--- config.mk ---
export PLATFORM = ihp-sg13g2
export DESIGN_NAME = ncl_counter_sequencer
export DESIGN_NICKNAME = d
export VERILOG_FILES = /design/src/rtl/ncl_seq_pkg.sv /design/src/rtl/dr_sync_classify.sv /design/src/rtl/ncl_counter_sequencer.sv
export SDC_FILE = /design/constraint.sdc
export NUM_CORES = 1
export LEC_CHECK = 0
export BUFFER_PORTS_ARGS = -buffer_cell sg13g2_buf_2
export CORE_MARGIN = 22
export CORE_UTILIZATION = 51
export CTS_BUF_LIST = sg13g2_buf_4 sg13g2_buf_8 sg13g2_buf_16
export DETAILED_ROUTE_END_ITERATION = 8
export MAX_ROUTING_LAYER = Metal4
export PLACE_DENSITY = 0.88
export SKIP_LAST_GASP = 1
export SLEW_MARGIN = 10
export SYNTH_ARGS = -nofsm -noshare
export SYNTH_HDL_FRONTEND = slang
export SYNTH_SLANG_ARGS = --single-unit
--- constraint.sdc ---
create_clock -name clk -period 1.77 [get_ports clk]
set_clock_uncertainty 0.2 [all_clocks]
set_input_delay 0.354 -clock clk [delete_from_list [all_inputs] [get_ports clk]]
set_output_delay 0.354 -clock clk [all_outputs]
set_load 0.03 [all_outputs]
--- src/rtl/ncl_seq_pkg.sv ---
// Shared types for the NCL counter-chain supervisor: FSM states and dual-rail code points.
package ncl_seq_pkg;

  typedef enum logic [2:0] {
    IDLE, RELEASE, WAIT_DATA, WAIT_NULL, DONE, ERROR
  } seq_state_t;

  localparam logic [1:0] NULL_C = 2'b00;
  localparam logic [1:0] D0_C   = 2'b01;
  localparam logic [1:0] D1_C   = 2'b10;
  localparam logic [1:0] ILL_C  = 2'b11;

  function automatic logic is_data(input logic [1:0] code);
    return (code == D0_C) || (code == D1_C);
  endfunction

endpackage

--- src/rtl/dr_sync_classify.sv ---
// Synchronizes every dual-rail pair of the chain (sums + top carry) and classifies the wavefront.
// all_data / all_null only assert after the condition has held two consecutive clocks.
module dr_sync_classify
  import ncl_seq_pkg::*;
#(
  parameter int DIGITS      = 32,
  parameter int SYNC_STAGES = 2
) (
  input  logic                clk,
  input  logic                init,
  input  logic [2*DIGITS-1:0] sum,
  input  logic [1:0]          carry_top,
  output logic                all_data,
  output logic                all_null,
  output logic                illegal,
  output logic [DIGITS-1:0]   value,
  output logic                carry1
);
  localparam int NR = 2 * (DIGITS + 1);

  logic [SYNC_STAGES-1:0][NR-1:0] sync_q, sync_d;
  logic [NR-1:0] rails;
  logic data_now, null_now;
  logic data_prev_q, data_prev_d, null_prev_q, null_prev_d;

  always_comb begin
    sync_d    = sync_q;
    sync_d[0] = {carry_top, sum};
    for (int s = 1; s < SYNC_STAGES; s++) sync_d[s] = sync_q[s-1];
  end

  assign rails = sync_q[SYNC_STAGES-1];

  always_comb begin
    data_now = 1'b1;
    null_now = 1'b1;
    illegal  = 1'b0;
    value    = '0;
    for (int i = 0; i <= DIGITS; i++) begin
      if (rails[2*i +: 2] == ILL_C)  illegal  = 1'b1;
      if (!is_data(rails[2*i +: 2])) data_now = 1'b0;
      if (rails[2*i +: 2] != NULL_C) null_now = 1'b0;
    end
    for (int i = 0; i < DIGITS; i++) value[i] = rails[2*i+1];
  end

  assign carry1      = rails[NR-1];
  assign data_prev_d = data_now;
  assign null_prev_d = null_now;
  assign all_data    = data_now & data_prev_q;
  assign all_null    = null_now & null_prev_q;

  always_ff @(posedge clk) begin
    if (init) begin
      sync_q      <= '0;
      data_prev_q <= 1'b0;
      null_prev_q <= 1'b0;
    end else begin
      sync_q      <= sync_d;
      data_prev_q <= data_prev_d;
      null_prev_q <= null_prev_d;
    end
  end

endmodule

--- src/rtl/ncl_counter_sequencer.sv ---
// Clocked supervisor for the dual-rail NCL counter chain: init/release, wavefront handshake,
// value capture, wavefront counting with programmable stall, illegal-code and timeout detection.
module ncl_counter_sequencer
  import ncl_seq_pkg::*;
#(
  parameter int DIGITS      = 32,
  parameter int CNT_W       = 32,
  parameter int SYNC_STAGES = 2,
  parameter int INIT_CYCLES = 4,
  parameter int TIMEOUT     = 1024
) (
  input  logic                clk,
  input  logic                init,
  input  logic                start,
  input  logic [CNT_W-1:0]    target,
  output logic                ring_init,
  input  logic [2*DIGITS-1:0] sum,
  output logic [DIGITS-1:0]   sum_comp,
  input  logic [1:0]          carry_top,
  output logic                carry_top_comp,
  output logic [DIGITS-1:0]   value,
  output logic                value_valid,
  output logic [CNT_W-1:0]    count,
  output logic                overflow,
  output logic                busy,
  output logic                done,
  output logic                error
);
  localparam int CYC_MAX = (TIMEOUT > INIT_CYCLES) ? TIMEOUT : INIT_CYCLES;
  localparam int CYC_W   = $clog2(CYC_MAX + 1);

  seq_state_t        state_q, state_d;
  logic [CYC_W-1:0]  cyc_q, cyc_d;
  logic [CNT_W-1:0]  target_q, target_d, count_q, count_d;
  logic [DIGITS-1:0] value_q, value_d;
  logic vv_q, vv_d, ovf_q, ovf_d, err_q, err_d, comp_q, comp_d, ring_init_q, ring_init_d;

  logic              all_data, all_null, illegal, cur_carry1;
  logic [DIGITS-1:0] cur_value;

  dr_sync_classify #(.DIGITS(DIGITS), .SYNC_STAGES(SYNC_STAGES)) u_cls (
    .clk       (clk),
    .init      (init),
    .sum       (sum),
    .carry_top (carry_top),
    .all_data  (all_data),
    .all_null  (all_null),
    .illegal   (illegal),
    .value     (cur_value),
    .carry1    (cur_carry1)
  );

  always_comb begin
    state_d  = state_q;
    cyc_d    = (cyc_q == '1) ? cyc_q : cyc_q + CYC_W'(1);
    target_d = target_q;
    count_d  = count_q;
    value_d  = value_q;
    vv_d     = 1'b0;
    ovf_d    = ovf_q;
    err_d    = err_q;

    unique case (state_q)
      IDLE: if (start) state_d = RELEASE;
      RELEASE: begin
        if (illegal) state_d = ERROR;
        else if (cyc_q == CYC_W'(INIT_CYCLES - 1)) state_d = WAIT_DATA;
      end
      WAIT_DATA: begin
        if (illegal) state_d = ERROR;
        else if (all_data) begin
          state_d = WAIT_NULL;
          value_d = cur_value;
          vv_d    = 1'b1;
          count_d = (count_q == '1) ? count_q : count_q + CNT_W'(1);
          if (cur_carry1) ovf_d = 1'b1;
        end else if (cyc_q == CYC_W'(TIMEOUT - 1)) state_d = ERROR;
      end
      WAIT_NULL: begin
        if (illegal) state_d = ERROR;
        else if (all_null) state_d = (target_q != '0 && count_q == target_q) ? DONE : WAIT_DATA;
        else if (cyc_q == CYC_W'(TIMEOUT - 1)) state_d = ERROR;
      end
      DONE: begin
        if (start) state_d = RELEASE;
        else if (illegal) state_d = ERROR;
      end
      ERROR: if (start) state_d = RELEASE;
      default: state_d = IDLE;
    endcase

    // Every run restart clears the run-scoped status and re-latches the stall target.
    if (state_d == RELEASE && state_q != RELEASE) begin
      count_d  = '0;
      ovf_d    = 1'b0;
      err_d    = 1'b0;
      target_d = target;
    end
    if (state_d == ERROR) err_d = 1'b1;
    if (state_d != state_q) cyc_d = '0;

    // Acks and ring_init are registered so the async fabric sees glitch-free levels.
    comp_d      = (state_d == WAIT_NULL) || (state_d == DONE);
    ring_init_d = (state_d == IDLE) || (state_d == RELEASE) || (state_d == ERROR);
  end

  always_ff @(posedge clk) begin
    if (init) begin
      state_q     <= IDLE;
      cyc_q       <= '0;
      target_q    <= '0;
      count_q     <= '0;
      value_q     <= '0;
      vv_q        <= 1'b0;
      ovf_q       <= 1'b0;
      err_q       <= 1'b0;
      comp_q      <= 1'b0;
      ring_init_q <= 1'b1;
    end else begin
      state_q     <= state_d;
      cyc_q       <= cyc_d;
      target_q    <= target_d;
      count_q     <= count_d;
      value_q     <= value_d;
      vv_q        <= vv_d;
      ovf_q       <= ovf_d;
      err_q       <= err_d;
      comp_q      <= comp_d;
      ring_init_q <= ring_init_d;
    end
  end

  assign ring_init      = ring_init_q;
  assign sum_comp       = {DIGITS{comp_q}};
  assign carry_top_comp = comp_q;
  assign value          = value_q;
  assign value_valid    = vv_q;
  assign count          = count_q;
  assign overflow       = ovf_q;
  assign error          = err_q;
  assign busy           = (state_q == RELEASE) || (state_q == WAIT_DATA) || (state_q == WAIT_NULL);
  assign done           = (state_q == DONE);

endmodule
Word-level counts from Yosys, hierarchy flattened
Cells that the tools add are included.
{ "word_totals": {"romBits": 0, "register_bits": 249, "latch_bits": 0, "ramBits": 0, "output_inout_bits": 103, "n_memories": 0, "word_cells": 334, "inputBits": 101} }
{ "op_classes": {"div": 0, "n_reduce_logical": 84, "shifts": 0, "add_sub_neg": 2, "n_lt_le_gt_ge": 0, "mul": 0, "n_mux": 114, "n_eq_ne": 115, "bitwise": 5} }
{ "op_table": {"columns": ["op", "n"], "rows": [
  ["$eq A2 B2 Y1 const B", 66],
  ["$mux W1", 102],
  ["$reduce_bool A2 Y1", 34],
  ["$eq A2 B1 Y1 const B", 33],
  ["$logic_or A1 B1 Y1", 38],
  ["$mux W3", 11],
  ["$add A32 B1 Y32 const B", 1],
  ["$eq A32 B32 Y1", 1],
  ["$eq A32 B32 Y1 const B", 1],
  ["$reduce_bool A32 Y1", 1],
  ["$pmux W3 S5", 1],
  ["$eq A3 B3 Y1 const B", 4],
  ["$add A11 B1 Y11 const B", 1],
  ["$eq A11 B10 Y1 const B", 1],
  ["$eq A11 B11 Y1 const B", 1],
  ["$eq A11 B2 Y1 const B", 1],
  ["$eq A3 B2 Y1 const B", 3],
  ["$reduce_and A4 Y1", 2],
  ["$eq A3 B1 Y1 const B", 2],
  ["$logic_not A3 Y1", 2],
  ["$reduce_or A2 Y1", 3],
  ["$ne A3 B1 Y1 const B", 1],
  ["$ne A3 B3 Y1", 1],
  ["$not A1 Y1", 3],
  ["4 further kinds", 6]
]} }

Longest topological paths before layout
Gate-level depths: netlist (run 1).
{ "logic_depth": {"depth_word": 43, "ltp_mapped": 13, "mapped_depth_nobuf": 8} }

Hierarchy
Synthesis (run 1) repeated with hierarchy kept, for this count alone.
{ "unflattened": {"hier_cells": 1071, "area_unflattened_um2": 20387.7} }
{ "by_module_without_submodules": {"columns": ["module", "area_per_inst_um2", "seq_area_each_um2", "n_inst", "cells_each"], "rows": [
  ["ncl_counter_sequencer", 11461.5, 5633.7, 1, 672],
  ["dr_sync_classify", 8926.2, 6564.5, 1, 399]
]} }

Worst setup path before layout (run 1)
Ideal clock, no wire load.
{ "synth_timing": {"kind": "reg-to-reg", "start": "register cyc_q[4]", "end": "register target_q[14]", "path_stages_with_launch": 12, "required_ps": 1448, "setup_time_ps": 122, "arrival_time_ps": 1634, "setup_slack_ps": -186, "period_less_slack_ps": 1956, "n_path_buf": 3, "path_cell_list": "dfrbpq_1 -> buf_8 -> nand4_1 -> nor4_2 -> a21oi_1 -> a221oi_1 -> nor3_1 -> a21o_1 -> nor3_2 -> buf_8 -> buf_16 -> mux2_1"} }
{ "synth_between": {"elab_chain_len": 7, "elab_cells_between_ends": 12, "classes_between": "eq/ne (3); mux (8); reduce/logical (1)"} }
{ "synth_lines": {"columns": ["item", "line", "source"], "rows": [
  ["start: declaration", "ncl_counter_sequencer.sv:33", "logic [CYC_W-1:0] cyc_q, cyc_d;"],
  ["start signal: assignment", "ncl_counter_sequencer.sv:121", "cyc_q <= cyc_d;"],
  ["$eq A11 B10 Y1", "ncl_counter_sequencer.sv:77, ncl_counter_sequencer.sv:82", null],
  ["$mux W3", "ncl_counter_sequencer.sv:77, ncl_counter_sequencer.sv:82", null],
  ["$mux W3 (on tied branches)", "ncl_counter_sequencer.sv:71, ncl_counter_sequencer.sv:81", null],
  ["$mux W3 (on tied branches)", "ncl_counter_sequencer.sv:70, ncl_counter_sequencer.sv:80", null],
  ["$pmux W3 S5 *", "ncl_counter_sequencer.sv:63", "unique case (state_q)"],
  ["$eq A3 B1 Y1 *", "ncl_counter_sequencer.sv:93", "if (state_d == RELEASE && state_q != RELEASE) begin"],
  ["$logic_and A1 B1 Y1 *", "ncl_counter_sequencer.sv:93", null],
  ["end signal: assignment", "ncl_counter_sequencer.sv:122", "target_q <= target_d;"],
  ["end: declaration", "ncl_counter_sequencer.sv:34", "logic [CNT_W-1:0] target_q, target_d, count_q, count_d;"]
]} }
Every way passes the cells marked *; elsewhere a longest branch is shown, timed or not.
A chain may end at the register's enable or synchronous reset.

Final worst setup path (run 1)
{ "layout_timing": {"start": "register u_cls.sync_q, in the netlist u_cls.rails[47]", "end": "register target_q[23]"} }
{ "layout_between": {"elab_chain_len": 18, "elab_cells_between_ends": 47, "classes_between": "eq/ne (4); mux (38); bitwise (2); reduce/logical (3)"} }
{ "layout_lines": {"columns": ["item", "line", "source"], "rows": [
  ["start: declaration", "dr_sync_classify.sv:21", "logic [SYNC_STAGES-1:0][NR-1:0] sync_q, sync_d;"],
  ["start signal: assignment", "dr_sync_classify.sv:59", "sync_q <= sync_d;"],
  ["$eq A2 B1 Y1 or $eq A2 B2 Y1 (tied branches)", "ncl_seq_pkg.sv:14", "return (code == D0_C) || (code == D1_C);"],
  ["$logic_or A1 B1 Y1", "ncl_seq_pkg.sv:14", null],
  ["$mux W1 (10 in a row)", "dr_sync_classify.sv:41", "if (!is_data(rails[2*i +: 2])) data_now = 1'b0;"],
  ["$and A1 B1 Y1", "dr_sync_classify.sv:50", "assign all_data = data_now & data_prev_q;"],
  ["$mux W3", "ncl_counter_sequencer.sv:71", "else if (all_data) begin"],
  ["$mux W3", "ncl_counter_sequencer.sv:70", "if (illegal) state_d = ERROR;"],
  ["$pmux W3 S5 *", "ncl_counter_sequencer.sv:63", null],
  ["$eq A3 B1 Y1 *", "ncl_counter_sequencer.sv:93", null],
  ["$logic_and A1 B1 Y1 *", "ncl_counter_sequencer.sv:93", null]
]} }
Marked as above.

==> results.cfg, run 1 <==
[outcome]
status = finished, violations left
violations = negative setup slack

[setup_path]
cpMostUsedCell = buf_8
worstPathCellList = buf_8, a22oi_1, nand3_1, nor4_2, nor2b_2, nand4_1, a21o_1, nor3_2, buf_8, buf_16, mux2_1
crit_required_ns = 1.73
cp_num_buf_inv = 3
critPathMaxStageDelay_ns = 0.25
cp_max_fo = 7
arrival_ns = 2.21
cp_top_family = simple AND/OR/NAND/NOR gates
critPathCaptureType = flop
critPathLaunchType = flop
slowest_stage = nor4_2
critPathKind = reg -> reg

[layout]
area_growth_syn_to_layout_pct = 42.1
design_area_sq_mm = 0.0292
antenna_cells = 0
post_route_cells_drive_above_1_share_pct = 21.5
nNetsFinal = 1939
multi_input_area_sq_mm = 0.00774
seq_area_sq_mm = 0.0122
nFillCells = 1436

[logic_synthesis]
synthTopCellsByCount = 249 x dfrbpq_1, 199 x nor2b_1, 88 x buf_1
ys_ff_latch = 249
synth-warning-count = 1
synth_ff_type = dfrbpq_1
syn_inst = 1089
ys_types = 34
yosysSeqAreaShare_pct = 59.4
post-synth-top-area-cell = dfrbpq_1
avgSynthCellArea_sq_um = 18.9
synth_top_area_share_pct = 59.4
synth_area_sq_mm = 0.0205
yosysMostFrequentCell = dfrbpq_1
synthTopCellsByArea = dfrbpq_1 59%, nor2b_1 8.8%, buf_1 3.1%

[clocking]
cts_buffers = 41
cts_max_level = 3
cts.path.max_buffers = 3
cts_tree = done
clkTransAtPathRegs_ns = 0.03
cts_sinks = 249
cts_root_buf = buf_8
clkLatencyLatePin_ns = 0.29

[route]
drtIter0Drc = 1023
drtAntennaViolNets = 0
avgViaCountPerCell = 5.92
vias = 10884
wirelength_mm = 56.5
drc = 0
wl_per_cell_um = 30.7
dr.pass1.iters = 5

[grt]
grt_usage_pct = 16.0
grt_max_degree = 9
overflow = 0
antenna_found_initial = 0
grt_pass1_wl_mm = 78.2
grt_pass1_vias = 10245

[sta]
maxSlewHeadroom_pct = 88.1
finalHoldViolCount = 0
max_freq_mhz = 446
worstMarginPinSlew_ns = 0.298
drv_fanout = 0
setup_slack_ns = -0.474
final_max_slew_viol_count = 0
finalSetupViolations = 115
rsz0062_at_grt = yes
post-route-min-period_ns = 2.24
layout_worst_path_cycle_share_pct = 127

[placement]
dpl_cell_area_sq_mm = 0.0257
hpwl_mm = 37.3
gp_congestion = 0.707
port_buffers = 203

[die]
num_rows = 52
core-area_sq_mm = 0.0394
chipWidth_um = 245
die-area_sq_mm = 0.0599
die_h_um = 245
io_pins = 204
initial_core_util_pct = 52.1
tapcell.inserted = 0

[flow_run]
drv_cap = 0

[power_and_ir_drop]
p_leak_nw = 909
fin_total_pwr_mw = 14.4
p_per_area_mw_per_mm2 = 492
ir_worst_vdd_mv = 8.55

[hold_path]
hold_class = in -> reg
==> where the power goes <==
group | internal [mW] | switching, mW | total [mW]
clock network | 3.08 | 1.67 | 4.75
logic | 0.842 | 0.699 | 1.54
registers | 7.93 | 0.134 | 8.06
==> cells by family after synthesis <==
| family | synth area share [%] |
|---|---|
| AO/OA/AOI/OAI | 3.76 |
| buffers and inverters | 5.26 |
| XOR/XNOR | 4.73 |
| AND/OR/NAND/NOR | 24.0 |
| other | 0.0353 |
| flip-flops | 59.4 |
| multiplexers | 2.83 |
==> placed cells by master, fill, tap and decap left out, types with 3 or more instances in the layout <==
| cell | instances |
|---|---|
| nor2b_1 | 198 |
| a221oi_1 | 4 |
| buf_16 | 39 |
| nand2_1 | 79 |
| a21oi_1 | 41 |
| nor2_2 | 6 |
| xor2_1 | 40 |
| mux2_1 | 32 |
| inv_1 | 22 |
| nor2_1 | 47 |
| a21oi_2 | 5 |
| buf_2 | 231 |
| a22oi_1 | 17 |
| xnor2_1 | 27 |
| dfrbpq_2 | 15 |
| nor3_1 | 40 |
| buf_4 | 7 |
| and4_1 | 9 |
| o21ai_1 | 9 |
| nand3_1 | 15 |
| dfrbpq_1 | 234 |
| buf_1 | 247 |
| nor4_1 | 32 |
| nor3_2 | 25 |
| tiehi | 249 |
| or3_1 | 3 |
| nor4_2 | 28 |
| dlygate4sd3_1 | 47 |
| and3_1 | 5 |
| or2_1 | 4 |
| buf_8 | 33 |
| nand4_1 | 27 |
| and2_1 | 10 |
==> area by class of cell <==
type | instances | share of cell area, %
Clock buffer | 42 | 5.85
Tie cell | 249 | 6.19
Inverter | 22 | 0.416
Multi-Input combinational cell | 713 | 26.5
Clock inverter | 1 | 0.0186
Timing Repair Buffer | 562 | 19.2
Sequential cell | 249 | 41.9
==> state kept, by name (all words and copies together), names as in the netlist, 3 cells and up <==
name          count
target_q         32
count            32
state_q           3
cyc_q            11
value            32
u_cls.sync_d     66
u_cls.rails      66
==> final timing paths <==
kind                                                    end  cells after the start                         from  slack (ns)
worst min-delay path            u_cls.sync_d[84]$_SDFF_PP0_                      2                      sum[18]        0.03
worst min register to register   u_cls.rails[19]$_SDFF_PP0_                      1  u_cls.sync_d[85]$_SDFF_PP0_        0.06
worst max register to register    target_q[23]$_SDFFE_PP0P_                     11   u_cls.rails[47]$_SDFF_PP0_       -0.47
worst max-delay path              target_q[23]$_SDFFE_PP0P_                     11   u_cls.rails[47]$_SDFF_PP0_       -0.47
==> through the flow <==
step	util (%)	std cells	hold slack, ns	TNS [ns]	setup slack [ns]
floorplan	-	1337	0.0464	-5.16	-0.144
global placement	65.1	1718	0.0497	-27.51	-0.324
detailed placement	65.1	1718	0.0478	-35.59	-0.395
CTS	72.3	1812	0.000274	-28.01	-0.335
global route	74.1	1838	-0.0129	-55.60	-0.587
finish	74.1	1838	0.0316	-43.43	-0.474
==> metal layers <==
metal   part of all wire (%)  up-vias  global-route usage (%)  wire, um
Metal1                     -     5112                       -         -
Metal2                    54     5039                    31.8     30400
Metal3                    38      733                    15.4     21200
Metal4                   8.7        0                   0.987      4930
Metal5                     0        -                       -         0
==> timing repair <==
| action | in CTS | in global routing |
|---|---|---|
| hold buffers | 33 | 14 |
| pin swaps | 19 | 23 |
| setup buffers | 19 | 14 |
| resized for setup | 57 | 53 |
| endpoints found under the setup margin | 113 | 124 |
| hold endpoints to repair | 33 | 14 |
Note: power is estimated with default switching activity, not from simulation.
==> inputs of run 2 (changes only) <==
--- a/config.mk
+++ b/config.mk
@@ -11,7 +11,7 @@
 export CTS_BUF_LIST = sg13g2_buf_4 sg13g2_buf_8 sg13g2_buf_16
 export DETAILED_ROUTE_END_ITERATION = 8
 export MAX_ROUTING_LAYER = Metal4
-export PLACE_DENSITY = 0.88
+export PLACE_DENSITY_LB_ADDON = 0.15
 export SKIP_LAST_GASP = 1
 export SLEW_MARGIN = 10
 export SYNTH_ARGS = -nofsm -noshare
==> run 2 against run 1 <==
  * The flow still finishes with violations (negative setup slack)
  * Register-to-register slack better by 0.05 ns
  * Sequential share of layout area is 0.65 points lower
  * Die area stayed put
  * Critical path depth stayed put
  * Hold slack worse by 0.0076 ns
  * Sequential cell count stayed put
  * Cell area is 1.5% higher
  * Via count is 10% lower
  * Critical endpoint is now target_q[0]$_SDFFE_PP0P_
  * Highest routed layer unchanged
==> results.cfg, run 2 (synthesized netlist as in run 1, its figures left out) <==
[outcome]
status = finished, violations left
violations = negative setup slack

[route]
wl_metal4_mm = 2.04
route.layer.metal2.wl_mm = 26.8
drtIter0Drc = 774
dr.pass1.iters = 5
wl_per_cell_um = 25.1
vias = 9747
drc = 0
metal3WireLength_mm = 17.7
avgViaCountPerCell = 5.25
wirelength_mm = 46.6
drtAntennaViolNets = 0

[placement]
port_buffers = 203
pre_cts_ws_ns = -0.486
gp_congestion = 0.666
hpwl_mm = 35.7
dpl_cell_area_sq_mm = 0.0255

[layout]
post-route-util_pct = 75.2
design_area_sq_mm = 0.0297
nFillCells = 1671
nNetsFinal = 1956
final_common_cell = tiehi
area_growth_syn_to_layout_pct = 44.3
post_route_cells_drive_above_1_share_pct = 22.5
most-common-layout-cells = 249 x tiehi, 247 x buf_1, 237 x dfrbpq_1
antenna_cells = 0

[sta]
whs_ns = 0.0240
rsz0062_at_grt = yes
final_max_slew_viol_count = 0
worstMarginPinSlew_ns = 0.276
finalSetupViolations = 115
post-route-min-period_ns = 2.20
finalHoldViolCount = 0
maxSlewHeadroom_pct = 89.0
drv_fanout = 0
setup_slack_ns = -0.427
layout_worst_path_cycle_share_pct = 124
max_freq_mhz = 455

[grt]
antenna_found_initial = 0
grt_pass1_vias = 9802
grt_max_degree = 10
grt_usage_pct = 13.8
grt_pass1_wl_mm = 68.1
overflow = 0

[die]
io_pins = 204
core-area_sq_mm = 0.0394
die-area_sq_mm = 0.0599
tapcell.inserted = 0
chipWidth_um = 245
num_rows = 52
die_h_um = 245
initial_core_util_pct = 52.1

[power_and_ir_drop]
ir_worst_vdd_mv = 9.21
p_sw_mw = 2.40
fin_total_pwr_mw = 14.3
p_int_mw = 11.9
power_frac_comb_pct = 11.2
sequentialPowerShare_pct = 56.2
p_leak_nw = 836
swShare_pct = 16.7
p_per_area_mw_per_mm2 = 483
pwr-share-clk_pct = 32.7

[setup_path]
critPathMaxStageDelay_ns = 0.26
critPathKind = reg -> reg
cpMostUsedCell = nand4_1
critPathLaunchType = flop
cp_max_fo = 5
worstPathCellList = buf_1, a22oi_1, nand4_1, nor4_2, nor2b_2, nand4_1, a21o_1, nor3_2, buf_8, buf_16, mux2_1
slowest_stage = nor4_2
ff2ff_setup_slack_ns = -0.43
critPathCaptureType = flop
arrival_ns = 2.17
crit_required_ns = 1.74

[clocking]
cts_tree = done
clkTransAtPathRegs_ns = 0.03
cts_sinks = 249
cts_buffers = 41
cts_root_buf = buf_8
cts_max_level = 3
cts.path.max_buffers = 3
clkLatencyLatePin_ns = 0.29

[hold_path]
hold_class = in -> reg

[flow_run]
drv_cap = 0
==> run 2: worst paths after layout <==
| path | from | endpoint | depth (start not counted) |
|---|---|---|---|
| max | u_cls.rails[63]$_SDFF_PP0_ | target_q[0]$_SDFFE_PP0P_ | 11 |
| min | sum[33] | u_cls.sync_d[99]$_SDFF_PP0_ | 2 |
| max reg2reg | u_cls.rails[63]$_SDFF_PP0_ | target_q[0]$_SDFFE_PP0P_ | 11 |
| min reg2reg | u_cls.sync_d[80]$_SDFF_PP0_ | u_cls.rails[14]$_SDFF_PP0_ | 1 |
==> run 2: layer usage <==
layer | global-route usage (%) | share of wire, %
Metal5 | - | 0
Metal4 | 0.110 | 4.4
Metal3 | 13.9 | 38
Metal2 | 27.2 | 58
==> run 2: power by group through the flow <==
stage,Clock (mW),Sequential (mW),Combinational [mW]
after global routing,4.92,8.07,1.71
final,4.68,8.05,1.60
after detailed placement,0,8.10,1.13
after global placement,0,8.10,1.11
after floorplan,0,8.06,0.811
after CTS,4.72,8.05,1.43
==> run 2: cell type report <==
type	count	area (sq um)	area share, %
Clock inverter	1	5.44	0.0184
Clock buffer	42	1710	5.76
Multi-Input combinational cell	713	7880	26.6
Timing Repair Buffer	579	5910	19.9
Inverter	22	122	0.410
Sequential cell	249	12200	41.2
Tie cell	249	1810	6.09
==> run 2: what timing repair did <==
action                                  CTS  global route
endpoints found under the setup margin  115           115
endpoints found under the hold margin    36            25
pin swaps                                45            31
resized for setup                       108            44
hold buffers                             36            25
setup buffers                            27            16
==> run 2: through the flow <==
stage | TNS, ns | cells
after floorplan | -5.16 | 1337
after global placement | -38.78 | 1714
after detailed placement | -42.05 | 1716
after CTS | -28.92 | 1818
after global routing | -47.49 | 1855
final | -38.59 | 1855
==> run 2: critical path: cells and delay by family (launching register included) <==
kind	cells	cell delay, ns
simple gates	5	0.93
mux	1	0.16
flops	1	0.21
buf+inv	3	0.32
compound gates	2	0.25
==> inputs of run 3 (changes only) <==
--- a/config.mk
+++ b/config.mk
@@ -6,9 +6,11 @@
 export NUM_CORES = 1
 export LEC_CHECK = 0
 export BUFFER_PORTS_ARGS = -buffer_cell sg13g2_buf_2
-export CORE_MARGIN = 22
+export CORE_ASPECT_RATIO = 0.9
+export CORE_MARGIN = 17
 export CORE_UTILIZATION = 51
 export CTS_BUF_LIST = sg13g2_buf_4 sg13g2_buf_8 sg13g2_buf_16
+export CTS_CLUSTER_DIAMETER = 200
 export DETAILED_ROUTE_END_ITERATION = 8
 export MAX_ROUTING_LAYER = Metal4
 export PLACE_DENSITY_LB_ADDON = 0.15
==> run 3 against run 2 <==
  * The flow still finishes with violations (negative setup slack)
  * Global-route usage up 1.4 points
  * Final cell count up 1.0%
  * Clock power increased by 0.9%
  * Clock-buffer cell count did not move
  * Cell area grew 0.93%
  * Hold slack worse by 0.0033 ns
  * Largest power group unchanged
==> results.cfg, run 3 (synthesized netlist as in run 1, its figures left out) <==
[outcome]
status = finished, violations left
violations = negative setup slack

[route]
wl_metal4_mm = 1.50
metal3WireLength_mm = 21.7
drtIter0Drc = 518
drtAntennaViolNets = 0
route.layer.metal2.wl_mm = 25.6
dr.pass1.iters = 4
drc = 0
wl_per_cell_um = 26.0
vias = 9849
avgViaCountPerCell = 5.26
wirelength_mm = 48.8

[die]
die-area_sq_mm = 0.0551
die_h_um = 224
initial_core_util_pct = 52.5
num_rows = 49
chipWidth_um = 246
io_pins = 204
core-area_sq_mm = 0.0391
tapcell.inserted = 0

[clocking]
cts_buffers = 41
clkLatencyLatePin_ns = 0.29
cts_root_buf = buf_8
cts_max_level = 3
cts_sinks = 249
cts.path.max_buffers = 3
clkTransAtPathRegs_ns = 0.03
cts_tree = done

[layout]
layoutNonFillerInstCount = 1874
area_growth_syn_to_layout_pct = 45.7
most-common-layout-cells = 260 x buf_1, 252 x buf_2, 249 x tiehi
final_common_cell = buf_1
post_route_cells_drive_above_1_share_pct = 26.8
post-route-util_pct = 76.5
antenna_cells = 0
nNetsFinal = 1975
design_area_sq_mm = 0.0299

[power_and_ir_drop]
p_per_area_mw_per_mm2 = 480
fin_total_pwr_mw = 14.4
p_leak_nw = 813
ir_worst_vdd_mv = 8.26

[setup_path]
crit_required_ns = 1.74
r2r_start = u_cls.rails[9]$_SDFF_PP0_
critPathLaunchType = flop
cpMostUsedCell = buf_8
cp_max_fo = 8
worstPathCellList = buf_1, a22oi_1, nand4_1, nor4_2, nand2b_1, buf_2, a221oi_1, o21ai_1, nor3_2, buf_8, buf_8, buf_16, mux2_1
critPathKind = reg -> reg
r2r_end = target_q[3]$_SDFFE_PP0P_
arrival_ns = 2.23
critPathCaptureType = flop
ff2ff_setup_slack_ns = -0.50
critPathMaxStageDelay_ns = 0.19
reg2regPathDepth = 13
slowest_stage = nand4_1

[grt]
grt_pass1_vias = 10180
grt_pass1_wl_mm = 70.6
overflow = 0
grt_max_degree = 9
antenna_found_initial = 0
grt_usage_pct = 15.2

[hold_path]
hold_class = in -> reg
min-delay-start = sum[16]
whs_path_depth = 2
hold_end = u_cls.sync_d[82]$_SDFF_PP0_

[placement]
placed_cells = 1729
port_buffers = 203
pre_cts_ws_ns = -0.414
hpwl_mm = 35.7
gp_congestion = 0.725
dpl_cell_area_sq_mm = 0.0257

[sta]
finalSetupViolations = 115
worstMarginPinSlew_ns = 0.276
drv_fanout = 0
maxSlewHeadroom_pct = 89.0
setup_slack_ns = -0.496
whs_ns = 0.0207
rsz0062_at_grt = yes
post-route-min-period_ns = 2.27
max_freq_mhz = 441
final.setup.tns_ns = -44.79
finalHoldViolCount = 0
layout_worst_path_cycle_share_pct = 128
final_max_slew_viol_count = 0

[flow_run]
drv_cap = 0
## run 3: how the worst max path moves through the flow
stage	start	end	depth (start not counted)
2_1_floorplan	cyc_q[2]$_SDFFE_PP0N_	target_q[14]$_SDFFE_PP0P_	11
3_3_place_gp	u_cls.rails[63]$_SDFF_PP0_	count[8]$_SDFFE_PP0P_	12
3_5_place_dp	u_cls.rails[53]$_SDFF_PP0_	target_q[25]$_SDFFE_PP0P_	11
4_1_cts	u_cls.rails[29]$_SDFF_PP0_	target_q[13]$_SDFFE_PP0P_	12
5_1_grt	u_cls.rails[9]$_SDFF_PP0_	target_q[13]$_SDFFE_PP0P_	13
6_report	u_cls.rails[9]$_SDFF_PP0_	target_q[3]$_SDFFE_PP0P_	13
## run 3: final cells by class
| type | instances | area, sq um |
|---|---|---|
| multi-input cells | 713 | 8050 |
| clock inverters | 1 | 5.44 |
| tie cells | 249 | 1810 |
| flip-flops and latches | 249 | 12300 |
| inverters | 22 | 122 |
| fillers | 1594 | 9190 |
| repair buffers | 598 | 5980 |
| clock buffers | 42 | 1710 |
## run 3: worst max-delay path, delay by kind of cell, from the launching register on
kind	cells	cell delay, ns
mux	1	0.15
compound gates	3	0.41
simple gates	4	0.69
flops	1	0.18
buf+inv	5	0.50
## run 3: power by group
| group | switching [mW] | internal (mW) |
|---|---|---|
| Combinational | 0.702 | 0.879 |
| Sequential | 0.121 | 7.93 |
| Clock | 1.64 | 3.08 |
## run 3: repair_timing
item / 4_1_cts / 5_1_grt
resized for setup: 50 / 172
endpoints found under the setup margin: 113 / 116
hold buffers: 34 / 19
setup buffers: 31 / 29
pin swaps: 24 / 76
cloned: 0 / 0
hold endpoints to repair: 34 / 19
## run 3: routing by layer
metal   track usage, %  share of wire [%]  vias to the layer above
Metal5               -                  0                        -
Metal1               -                  -                     5171
Metal4           0.166                3.1                        0
Metal3            18.3                 44                      238
Metal2            26.0                 52                     4440
